File: src/rtl/microaddr_return_stack_pkg.sv
// Control-unit shared definitions: microaddress width/type and return-stack depth.
package microaddr_return_stack_pkg;

    localparam int UADDR_W  = 8;
    localparam int RS_DEPTH = 4;

    typedef logic [UADDR_W-1:0] uaddr_t;

endpackage

File: src/rtl/microaddr_return_stack.sv
// LIFO of microsubroutine return addresses; top-of-stack is presented
// combinationally from registers so a return resolves in the selecting cycle.
module microaddr_return_stack
    import microaddr_return_stack_pkg::*;
#(
    parameter int AW    = UADDR_W,
    parameter int DEPTH = RS_DEPTH
) (
    input  logic          CLK,
    input  logic          RESET_N,
    input  logic [AW-1:0] IncAddr,
    input  logic          Push,
    input  logic          Pop,
    input  logic          ClrErr,
    output logic [AW-1:0] RetAddr,
    output logic          Empty,
    output logic          Full,
    output logic          Overflow,
    output logic          Underflow
);

    localparam int SPW = $clog2(DEPTH + 1);

    logic [SPW-1:0] sp;
    logic [SPW-1:0] sp_nxt;
    logic [AW-1:0]  entries [DEPTH];
    logic [DEPTH-1:0] we;
    logic [SPW-1:0] wr_idx;
    logic           wr_en;
    logic           set_ovf;
    logic           set_unf;
    logic [AW-1:0]  top;

    assign Empty = (sp == '0);
    assign Full  = (sp == SPW'(DEPTH));

    always_comb begin
        sp_nxt  = sp;
        wr_en   = 1'b0;
        wr_idx  = sp;
        set_ovf = 1'b0;
        set_unf = 1'b0;
        if (Push && Pop) begin
            if (Empty) begin
                // return on an empty stack still lets the call land in slot 0
                wr_en   = 1'b1;
                wr_idx  = '0;
                sp_nxt  = SPW'(1);
                set_unf = 1'b1;
            end else begin
                wr_en  = 1'b1;
                wr_idx = sp - SPW'(1);
            end
        end else if (Push) begin
            if (Full) begin
                set_ovf = 1'b1;
            end else begin
                wr_en  = 1'b1;
                wr_idx = sp;
                sp_nxt = sp + SPW'(1);
            end
        end else if (Pop) begin
            if (Empty) begin
                set_unf = 1'b1;
            end else begin
                sp_nxt = sp - SPW'(1);
            end
        end
    end

    always_comb begin
        we  = '0;
        top = '0;
        for (int i = 0; i < DEPTH; i++) begin
            we[i] = wr_en && (wr_idx == SPW'(i));
            if (sp == SPW'(i + 1)) top = entries[i];
        end
    end

    assign RetAddr = top;

    always_ff @(posedge CLK or negedge RESET_N) begin
        if (!RESET_N) begin
            sp        <= '0;
            Overflow  <= 1'b0;
            Underflow <= 1'b0;
            for (int i = 0; i < DEPTH; i++) entries[i] <= '0;
        end else begin
            sp        <= sp_nxt;
            // a same-cycle error takes priority over the clear
            Overflow  <= (Overflow  && !ClrErr) || set_ovf;
            Underflow <= (Underflow && !ClrErr) || set_unf;
            for (int i = 0; i < DEPTH; i++) begin
                if (we[i]) entries[i] <= IncAddr;
            end
        end
    end

endmodule

File: config.mk
export PLATFORM = asap7
export DESIGN_NAME = microaddr_return_stack
export DESIGN_NICKNAME = d
export VERILOG_FILES = /design/src/rtl/microaddr_return_stack_pkg.sv /design/src/rtl/microaddr_return_stack.sv
export SDC_FILE = /design/constraint.sdc
export NUM_CORES = 1
export LEC_CHECK = 0
export BUFFER_PORTS_ARGS = -buffer_cell BUFx2_ASAP7_75t_R
export CAP_MARGIN = 40
export CORE_ASPECT_RATIO = 1.1
export CORE_MARGIN = 1.2
export CORE_UTILIZATION = 55
export CORNER = TC
export CTS_BUF_LIST = BUFx4_ASAP7_75t_R BUFx8_ASAP7_75t_R
export DETAILED_ROUTE_END_ITERATION = 8
export PLACE_DENSITY = 0.8
export SLEW_MARGIN = 20
export SYNTH_ARGS = -nofsm -noshare
export SYNTH_HDL_FRONTEND = slang
export SYNTH_SLANG_ARGS = --single-unit
export TNS_END_PERCENT = 50
File: constraint.sdc
# times in ps, capacitances in fF
create_clock -name CLK -period 247 [get_ports CLK]
set_clock_uncertainty 20 [all_clocks]
set_input_delay 24.7 -clock CLK [delete_from_list [all_inputs] [get_ports CLK]]
set_output_delay 24.7 -clock CLK [all_outputs]
set_load 2 [all_outputs]
==> summary.txt, run 1 <==
Outcome
  • Status: finished with violations
  • Failing checks: setup timing

Clocking
  • CTS Root Cell: BUFx4
  • Clock latency on the worst-skew pair: 56 ps
  • Maximum clock path buffer count: 2
  • CTS Sinks: 37
  • Clk slew on worst S/H paths: 23 ps
  • # H-tree levels: 2
  • CTS buffer count: 5
  • CTS tree: done

Power
  • PwrDens: 25200 nW/um2
  • Static Leakage: 32.4 nW
  • VDD IR max: 5750 uV

Die
  • Num rows: 28
  • Number of top-level pins: 25
  • CORE AREA: 53.9 um2
  • Die area: 99.3 um2
  • Die Width: 9.61 um
  • Initial Util: 0.584
  • Die H: 10.3 um

Routing
  • Detailed-route DRC error count: 0
  • First-pass detailed-route iteration total: 3
  • Total length of routed wires: 680 um
  • M3 WL post-DR: 359 um
  • Routed wire length per instance: 1.78 um
  • WL M2: 228 um
  • DRT antenna net count: 0
  • Via count: 2447
  • Vias/cell: 6.41
  • 1st-iter DRT viols: 60
  • M4 WL: 76 um

Final layout
  • Number of fillers in the final layout: 244
  • P&R area growth vs syn: 33.6%
  • NumNets Final: 338
  • Commonest non-fill, non-tap cell in the layout: BUFx2
  • Utilization after layout: 0.779
  • # diodes: 0
  • Share of cells above drive strength 1: 0.460
  • Fin cells: 382
  • Most frequent cells in the layout: BUFx2, DFFASRHQNx1, TIEHIx1
  • Design area: 42.0 um2

Hold path
  • Worst hold start: IncAddr[0]
  • Hold depth: 4
  • Worst Hold Class: input port to flop
  • End of the worst hold path: entries[16]

Setup path
  • Worst Setup Start Kind: flop
  • CP arrival: 275 ps
  • Reg-to-reg endpoint: entries[16]
  • R2R cell count: 5
  • Setup crit start: sp[0]
  • Worst r2r src: sp[1]
  • Critical path class: flop to primary output
  • Critical path fanouts, max: 7
  • CP required: 202 ps
  • R2R setup slack: -34 ps
  • Critical path endpoint category: primary output

Flow run
  • Max-Cap Viols: 0

Global routing
  • Vias in the first global route: 2256
  • GRT Util Overall: 0.0841
  • Largest net degree at the start of global routing: 38
  • First-pass GRT wire length: 1.06 mm
  • Total grt overflow: 0

STA
  • Period Utilization, post-route: 1.30
  • Worst-margin pin slew: 165 ps
  • Final hold slack: 1.60 ps
  • Pins Over Slew Limit: 0
  • Setup_tns: -1139 ps
  • Achievable Freq: 3.12 GHz
  • Relative slew slack: 0.484
  • Final Hold Vio Count: 0
  • Setup-failing EPs final: 34
  • Setup WS post-layout: -73.2 ps
  • Minimum clock period after layout: 320 ps
  • RSZ-0062 raised after global routing: true

Synthesis
  • Mapped cell area: 31.4 um2
  • Distinct cells, synth: 32
  • #FFs+latches synth: 37
  • Post-Syn Area per Cell: 0.153 um2
  • Yosys Warn Count: 1
  • Post-synthesis sequential area ratio: 0.446
  • Post-Syn Instances: 206
  • Dominant synthesized flop cell: DFFASRHQNx1
  • Post-synthesis async set-or-reset flop share: 1.00

Placement
  • HPWL Detailed: 459 um
  • Area after DPL: 37.5 um2
  • Final RePlAce weighted congestion: 0.525
  • Placed cell count: 337
  • Port bufs: 24
## routing by layer
metal / share of wire / GRT usage / vias to the layer above
M1: - / - / 907
M2: 0.34 / 0.188 / 1341
M3: 0.53 / 0.174 / 183
M4: 0.11 / 0.0241 / 16
M5: 0.022 / 0.0220 / 0
M6: 0 / 0 / 0
M7: 0 / 0 / -
## state kept, by name (all words and copies together), names as in the netlist
name       flops
Underflow      1
entries       32
sp             3
Overflow       1
## worst max-delay path: stages, from the launching register on
cell,delay [ps]
DFFASRHQNx1,63
BUFx6f,26
OR2x6,29
BUFx12f,19
OR3x1,32
OAI21x1,10
AO21x1,19
BUFx3,19
## cell type report
class / count / area, um2 / area share
Tap cell: 56 / 1.63 / 0.0389
Inverter: 26 / 1.27 / 0.0302
Sequential cell: 37 / 14.0 / 0.334
Multi-Input combinational cell: 127 / 14.4 / 0.343
Tie cell: 37 / 1.62 / 0.0385
Clock buffer: 6 / 0.612 / 0.0146
Timing Repair Buffer: 91 / 8.27 / 0.197
Clock inverter: 2 / 0.175 / 0.00417
## Yosys cell counts, types with 2 or more instances
cell | instances | area [um2]
AO21x2 | 7 | 0.714
OR2x2 | 4 | 0.350
OA21x2 | 11 | 1.12
OA211x2 | 3 | 0.350
BUFx6f | 6 | 0.875
NAND2x1 | 8 | 0.700
AOI21x1 | 2 | 0.233
OR3x1 | 7 | 0.612
BUFx3 | 3 | 0.262
INVx1 | 23 | 1.01
NAND2x2 | 2 | 0.292
OA222x2 | 5 | 0.875
AO21x1 | 20 | 1.75
NOR2x1 | 15 | 1.31
OR4x1 | 3 | 0.306
XNOR2x2 | 2 | 0.321
BUFx2 | 4 | 0.292
OAI22x1 | 5 | 0.729
BUFx12f | 2 | 0.525
AND4x1 | 3 | 0.306
OAI21x1 | 5 | 0.583
AND3x1 | 12 | 1.05
AO211x2 | 8 | 1.87
DFFASRHQNx1 | 37 | 14.0
INVx2 | 2 | 0.117
## report_power, final
part	internal (mW)	leakage (nW)	switching, mW	total, mW
clock network	0.0480	0.921	0.0633	0.111
registers	0.297	6.44	0.0605	0.358
logic	0.332	25.0	0.256	0.589
total	0.677	32.4	0.380	1.06
## how the worst max path moves through the flow
stage,slack (ps),end
global placement,-19,entries[4]
CTS,-73,RetAddr[7]
detailed placement,-21,entries[4]
finish,-73,RetAddr[7]
global route,-81,RetAddr[7]
floorplan,-20,entries[16]
## stage by stage
stage,total power [mW],setup WS (ps)
after floorplan,0.756,-19.7
after global placement,0.866,-18.6
after detailed placement,0.873,-20.7
after CTS,1.02,-73.0
after global routing,1.09,-81.0
final,1.06,-73.2
## repair_timing
action | in CTS | in global routing
hold buffers | 28 | 2
setup buffers | 2 | 5
pin swaps | 12 | 9
setup endpoints to repair | 29 | 35
gates resized for setup | 14 | 9
hold endpoints to repair | 70 | 2
## logic make-up after synthesis
logic type | after synthesis | share of synthesized area
AND/OR/NAND/NOR | 56 | 0.165
other | 1 | 0.00139
buffers and inverters | 41 | 0.102
flip-flops | 37 | 0.446
AO/OA/AOI/OAI | 68 | 0.269
XOR/XNOR | 3 | 0.0158
Power figures use the tool's default switching activity.
==> run 2, diff against run 1 <==
--- a/config.mk
+++ b/config.mk
@@ -13,7 +13,9 @@
 export CORNER = TC
 export CTS_BUF_LIST = BUFx4_ASAP7_75t_R BUFx8_ASAP7_75t_R
 export DETAILED_ROUTE_END_ITERATION = 8
+export GPL_ROUTABILITY_DRIVEN = 0
 export PLACE_DENSITY = 0.8
+export REMOVE_ABC_BUFFERS = 1
 export SLEW_MARGIN = 20
 export SYNTH_ARGS = -nofsm -noshare
 export SYNTH_HDL_FRONTEND = slang
==> run 2 against run 1 <==
Register-to-register slack gained 5 ps. Global-route usage grew 0.28 points. The flow still finishes with violations (setup timing). Die area unchanged. Wire length is 1.6% higher. Highest routed layer unchanged.
==> summary.txt, run 2 (synthesis results as in run 1) <==
Outcome
  • Failing checks: setup timing
  • Status: finished with violations

Final layout
  • Max reg flops: 32 (unchanged)
  • Utilization after layout: 0.784 (+0.00487)
  • Most frequent cells in the layout: BUFx2, DFFASRHQNx1, TIEHIx1
  • Share of cells above drive strength 1: 0.459 (-0.000748)
  • # diodes: 0 (unchanged)
  • Design area: 42.3 um2 (+0.62%)
  • Largest registers: entries (32), sp (3)
  • NumNets Final: 333 (-1.5%)
  • Reg with most FFs: entries
  • P&R area growth vs syn: 34.4%
  • Commonest non-fill, non-tap cell in the layout: BUFx2

Setup path
  • R2R cell count: 6 (+1)
  • CP required: 202 ps (about the same)
  • CP endpoint: RetAddr[7]
  • Worst Setup Start Kind: flop
  • CP arrival: 273 ps (-3 ps)
  • R2R setup slack: -29 ps (+5 ps)
  • Worst r2r src: sp[1]
  • Setup crit start: sp[0]
  • Critical path class: flop to primary output
  • Critical path endpoint category: primary output
  • Critical path fanouts, max: 7 (unchanged)
  • Reg-to-reg endpoint: entries[14]

Routing
  • Routed wire length per instance: 1.84 um (+3.2%)
  • Total length of routed wires: 691 um (+1.6%)
  • Via count: 2491 (+1.8%)
  • Detailed-route DRC error count: 0 (unchanged)
  • DRT antenna net count: 0 (unchanged)
  • First-pass detailed-route iteration total: 4 (+1)
  • 1st-iter DRT viols: 37 (-38%)
  • Vias/cell: 6.63 (+3.4%)

Clocking
  • # H-tree levels: 2 (unchanged)
  • Clk slew on worst S/H paths: 23 ps (about the same)
  • CTS tree: done
  • CTS buffer count: 5 (unchanged)
  • Clock latency on the worst-skew pair: 56 ps (about the same)
  • CTS Root Cell: BUFx4
  • CTS Sinks: 37 (unchanged)
  • Maximum clock path buffer count: 2 (unchanged)

Die
  • Die Width: 9.61 um (unchanged)
  • Die H: 10.3 um (unchanged)
  • CORE AREA: 53.9 um2 (unchanged)
  • Initial Util: 0.584 (unchanged)
  • Die area: 99.3 um2 (unchanged)
  • Number of top-level pins: 25 (unchanged)
  • Num rows: 28 (unchanged)

STA
  • Achievable Freq: 3.15 GHz (+0.92%)
  • RSZ-0062 raised after global routing: true
  • Final Hold Vio Count: 0 (unchanged)
  • Worst-margin pin slew: 166 ps (+0.441 ps)
  • Period Utilization, post-route: 1.28 (-0.0119)
  • Setup-failing EPs final: 44 (+29%)
  • Pins Over Slew Limit: 0 (unchanged)
  • Relative slew slack: 0.482 (-0.00138)
  • Setup WS post-layout: -70.2 ps (+2.93 ps)
  • Minimum clock period after layout: 317 ps (-2.93 ps)

Global routing
  • Largest net degree at the start of global routing: 38 (unchanged)
  • M4 Use GR: 0.0232 (-0.000845)
  • Total grt overflow: 0 (unchanged)
  • GR peak layer: M2
  • Vias in the first global route: 2277 (+0.93%)
  • First-pass GRT wire length: 1.10 mm (+3.3%)
  • M2 Use GR: 0.188 (+0.000363)
  • GRT Util Overall: 0.0869 (+0.00278)
  • M3 GRT Util: 0.186 (+0.0126)

Power
  • Static Leakage: 33.7 nW (+4.0%)
  • VDD IR max: 5710 uV (-0.70%)
  • Sw Share: 0.358 (-0.00148)
  • Comb pwr share: 0.561 (+0.004)
  • Sequential power share: 0.335 (-0.003)
  • Internal Power: 0.691 mW (+1.9%)
  • Psw: 0.385 mW (+1.3%)
  • PwrDens: 25500 nW/um2 (+1.1%)
  • Clock power share: 0.104 (about the same)

Placement
  • Port bufs: 24 (unchanged)
  • HPWL Detailed: 450 um (-2.0%)
  • Area after DPL: 37.5 um2 (unchanged)

Flow run
  • Max-Cap Viols: 0 (unchanged)

Hold path
  • Worst Hold Class: input port to flop
## run 2: changes by cell type in the layout (fill, tap and decap cells not counted), moves of 2 or more
| cell | before | now |
|---|---|---|
| BUFx6f | 11 | 15 |
| BUFx3 | 31 | 29 |
| NOR2x2 | 0 | 4 |
| BUFx2 | 47 | 39 |
| INVx4 | 0 | 2 |
| NOR2x1 | 15 | 11 |
## run 2: final cells by class
cell class | count | area (um2)
clock buffers | 6 | 0.685
clock inverters | 1 | 0.0875
fillers | 250 | 11.6
inverters | 26 | 1.30
multi-input cells | 127 | 14.6
flip-flops and latches | 37 | 14.0
well taps | 56 | 1.63
tie cells | 37 | 1.62
repair buffers | 86 | 8.35
## run 2: power by group through the flow
stage          clock network (mW)  registers, mW  logic (mW)
6_report                    0.112          0.361       0.603
5_1_grt                     0.117          0.365       0.626
4_1_cts                     0.113          0.356       0.589
3_5_place_dp                    0          0.361       0.515
3_3_place_gp                    0          0.360       0.509
2_1_floorplan                   0          0.374       0.341
## run 2: what timing repair did
action / CTS / global route
hold endpoints to repair: 71 / 1
setup buffers: 8 / 4
hold buffers: 24 / 1
resized for setup: 29 / 9
endpoints found under the setup margin: 40 / 43
pin swaps: 26 / 5
## run 2: through the flow
stage               hold WS [ps]  TNS, ps  setup slack [ps]  power (mW)  instances
floorplan                  -16.5    -2414             -89.9       0.716        227
global placement            30.8     -405             -27.0       0.869        335
detailed placement          31.9     -465             -31.6       0.876        335
CTS                        0.545    -1146             -68.9        1.06        374
global route              0.0236    -1478             -76.3        1.11        376
finish                      1.22    -1340             -70.2        1.08        376
## run 2: worst min-delay path by stage
| stage | startpoint | endpoint | slack (ps) | cells after the start |
|---|---|---|---|---|
| after global placement | IncAddr[6] | entries[14] | 31 | 2 |
| after floorplan | RESET_N | Overflow | -16 | 0 |
| final | IncAddr[7] | entries[23] | 1 | 4 |
| after global routing | IncAddr[7] | entries[23] | 0.02 | 4 |
| after detailed placement | IncAddr[6] | entries[14] | 32 | 2 |
| after CTS | IncAddr[0] | entries[16] | 0.5 | 4 |
## run 2: metal layers
metal | wire length (um) | share of wire
M5 | 14 | 0.020
M3 | 367 | 0.53
M6 | 0 | 0
M2 | 231 | 0.33
M4 | 78 | 0.11
M7 | 0 | 0
## run 2: critical path: stages, from the launching register on
cell and delay (ps):
DFFASRHQNx1 65, BUFx3 27, OR2x6 28, BUFx12f 19, OR3x1 31, OAI21x1 9
AO21x1 18, BUFx3 19
==> run 3, diff against run 2 <==
--- a/config.mk
+++ b/config.mk
@@ -14,7 +14,7 @@
 export CTS_BUF_LIST = BUFx4_ASAP7_75t_R BUFx8_ASAP7_75t_R
 export DETAILED_ROUTE_END_ITERATION = 8
 export GPL_ROUTABILITY_DRIVEN = 0
-export PLACE_DENSITY = 0.8
+export PLACE_DENSITY = 0.77
 export REMOVE_ABC_BUFFERS = 1
 export SLEW_MARGIN = 20
 export SYNTH_ARGS = -nofsm -noshare
==> constraint.sdc (replaced) <==
# times in ps, capacitances in fF
create_clock -name CLK -period 350 [get_ports CLK]
set_clock_uncertainty 20 [all_clocks]
set_input_delay 35 -clock CLK [delete_from_list [all_inputs] [get_ports CLK]]
set_output_delay 35 -clock CLK [all_outputs]
set_load 2 [all_outputs]
==> run 3 against run 2 <==
The flow now finishes without violations. Non-clock buffer count is 30 lower. Highest routed layer unchanged. Critical path depth is 2 lower. Clock-buffer cell count rose by 1. Register-to-register slack improved by 84 ps. Clock power is 25% lower.
==> summary.txt, run 3 (synthesis results as in run 1) <==
STA
  • Period Utilization, post-route: 0.970
  • Final hold slack: 0.0527 ps (-1.16 ps)
  • RSZ-0062 raised after global routing: false
  • Worst-margin pin slew: 164 ps (-1.36 ps)
  • Setup-failing EPs final: 0 (-100%)
  • Achievable Freq: 2.95 GHz
  • Pins Over Slew Limit: 0 (unchanged)
  • Relative slew slack: 0.487 (+0.00426)
  • Final Hold Vio Count: 0 (unchanged)
  • Setup_tns: 0 ps (+1340 ps)
  • Minimum clock period after layout: 340 ps

Power
  • PwrDens: 17800 nW/um2 (-30%)
  • VDD IR max: 4130 uV (-28%)
  • Static Leakage: 25.7 nW (-24%)

Setup path
  • CP required: 295 ps (+93 ps)
  • Reg-to-reg endpoint: entries[5]
  • R2R cell count: 5 (-1)
  • Critical path fanouts, max: 7 (unchanged)
  • Critical path class: flop to primary output
  • Critical path endpoint category: primary output
  • Worst r2r src: sp[1]
  • Worst Setup Start Kind: flop
  • R2R setup slack: 55 ps (+84 ps)
  • CP arrival: 285 ps (+12 ps)

Routing
  • WL M2: 235 um (+1.7%)
  • First-pass detailed-route iteration total: 4 (unchanged)
  • Detailed-route DRC error count: 0 (unchanged)
  • M3 WL post-DR: 315 um (-14%)
  • DRT antenna net count: 0 (unchanged)
  • Vias/cell: 6.56 (-1.0%)
  • Total length of routed wires: 628 um (-9.1%)
  • Via count: 2276 (-8.6%)
  • M4 WL: 60 um (-23%)
  • Routed wire length per instance: 1.81 um (-1.5%)
  • 1st-iter DRT viols: 62 (+68%)

Final layout
  • Share of cells above drive strength 1: 0.385 (-0.0745)
  • Number of fillers in the final layout: 291 (+16%)
  • NumNets Final: 303 (-9.0%)
  • Fin cells: 347 (-7.7%)
  • Largest registers: entries (32), sp (3)
  • Commonest non-fill, non-tap cell in the layout: BUFx2
  • P&R area growth vs syn: 21.0%
  • # diodes: 0 (unchanged)
  • Reg with most FFs: entries
  • Max reg flops: 32 (unchanged)
  • Most frequent cells in the layout: BUFx2, DFFASRHQNx1, TIEHIx1

Flow run
  • Max-Cap Viols: 0 (unchanged)

Placement
  • Port bufs: 24 (unchanged)
  • HPWL Detailed: 419 um (-6.8%)
  • Placed cell count: 317 (-5.4%)

Die
  • Die H: 10.3 um (unchanged)
  • Die Width: 9.61 um (unchanged)
  • Num rows: 28 (unchanged)
  • Initial Util: 0.584 (unchanged)
  • Number of top-level pins: 25 (unchanged)
  • CORE AREA: 53.9 um2 (unchanged)
  • Die area: 99.3 um2 (unchanged)

Clocking
  • Maximum clock path buffer count: 2 (unchanged)
  • # H-tree levels: 2 (unchanged)
  • CTS buffer count: 5 (unchanged)
  • CTS tree: done
  • CTS Sinks: 37 (unchanged)
  • Clk slew on worst S/H paths: 24 ps (about the same)
  • CTS Root Cell: BUFx4
  • Clock latency on the worst-skew pair: 56 ps (about the same)

Outcome
  • Status: finished, final reports clean

Global routing
  • Vias in the first global route: 2059 (-9.6%)
  • Largest net degree at the start of global routing: 38 (unchanged)
  • GRT Util Overall: 0.0801 (-0.00677)
  • Total grt overflow: 0 (unchanged)
  • First-pass GRT wire length: 1.02 mm (-7.5%)

Hold path
  • Worst Hold Class: input port to flop
  • End of the worst hold path: entries[15]
  • Worst hold start: IncAddr[7]
  • Hold depth: 3 (-1)
[run 3: layout make-up]
cell class,count,area [um2],share of cell area
Multi-Input combinational cell,127,14.3,0.376
Tap cell,56,1.63,0.0429
Timing Repair Buffer,56,4.36,0.115
Sequential cell,37,14.0,0.368
Clock inverter,1,0.0729,0.00191
Inverter,26,1.27,0.0333
Tie cell,37,1.62,0.0425
Clock buffer,7,0.787,0.0207
[run 3: metal layers]
metal	part of all wire	global-route usage
M2	0.37	0.187
M3	0.50	0.160
M4	0.096	0.0232
M5	0.025	0.0208
M6	0	0
M7	0	0
[run 3: how the worst max path moves through the flow]
stage,start,to,slack [ps],cells after the start
2_1_floorplan,sp[2],entries[4],13,4
3_3_place_gp,sp[0],RetAddr[2],61,6
3_5_place_dp,sp[0],RetAddr[2],56,6
4_1_cts,sp[1],RetAddr[7],6,6
5_1_grt,sp[1],RetAddr[2],2,5
6_report,sp[1],RetAddr[2],10,5
[run 3: metrics by stage]
stage	cell area [um2]	power [mW]	setup WS (ps)	utilization
finish	38.1	0.678	10.4	0.706
detailed placement	35.4	0.584	56.5	0.657
global route	38.1	0.702	1.51	0.706
floorplan	31.1	0.505	13.1	-
CTS	37.6	0.674	5.95	0.697
global placement	35.4	0.581	61.5	0.657
[run 3: critical path, stage by stage, from the launching register on]
cell and delay, ps:
DFFASRHQNx1 76, INVx2 25, NAND2x1 41, OA222x2 48, OAI22x1 12, BUFx2 25
[run 3: timing repair]
action | in CTS | in global routing
setup endpoints to repair | 5 | 6
hold endpoints to repair | 69 | 7
setup buffers | 1 | 0
gates resized for setup | 0 | 2
hold buffers | 16 | 5
[run 3: report_power, final]
group          internal (mW)  total (mW)  switching, mW
combinational          0.178       0.342          0.164
clock                 0.0415      0.0841         0.0426
sequential             0.210       0.252         0.0423
total                  0.429       0.678          0.249
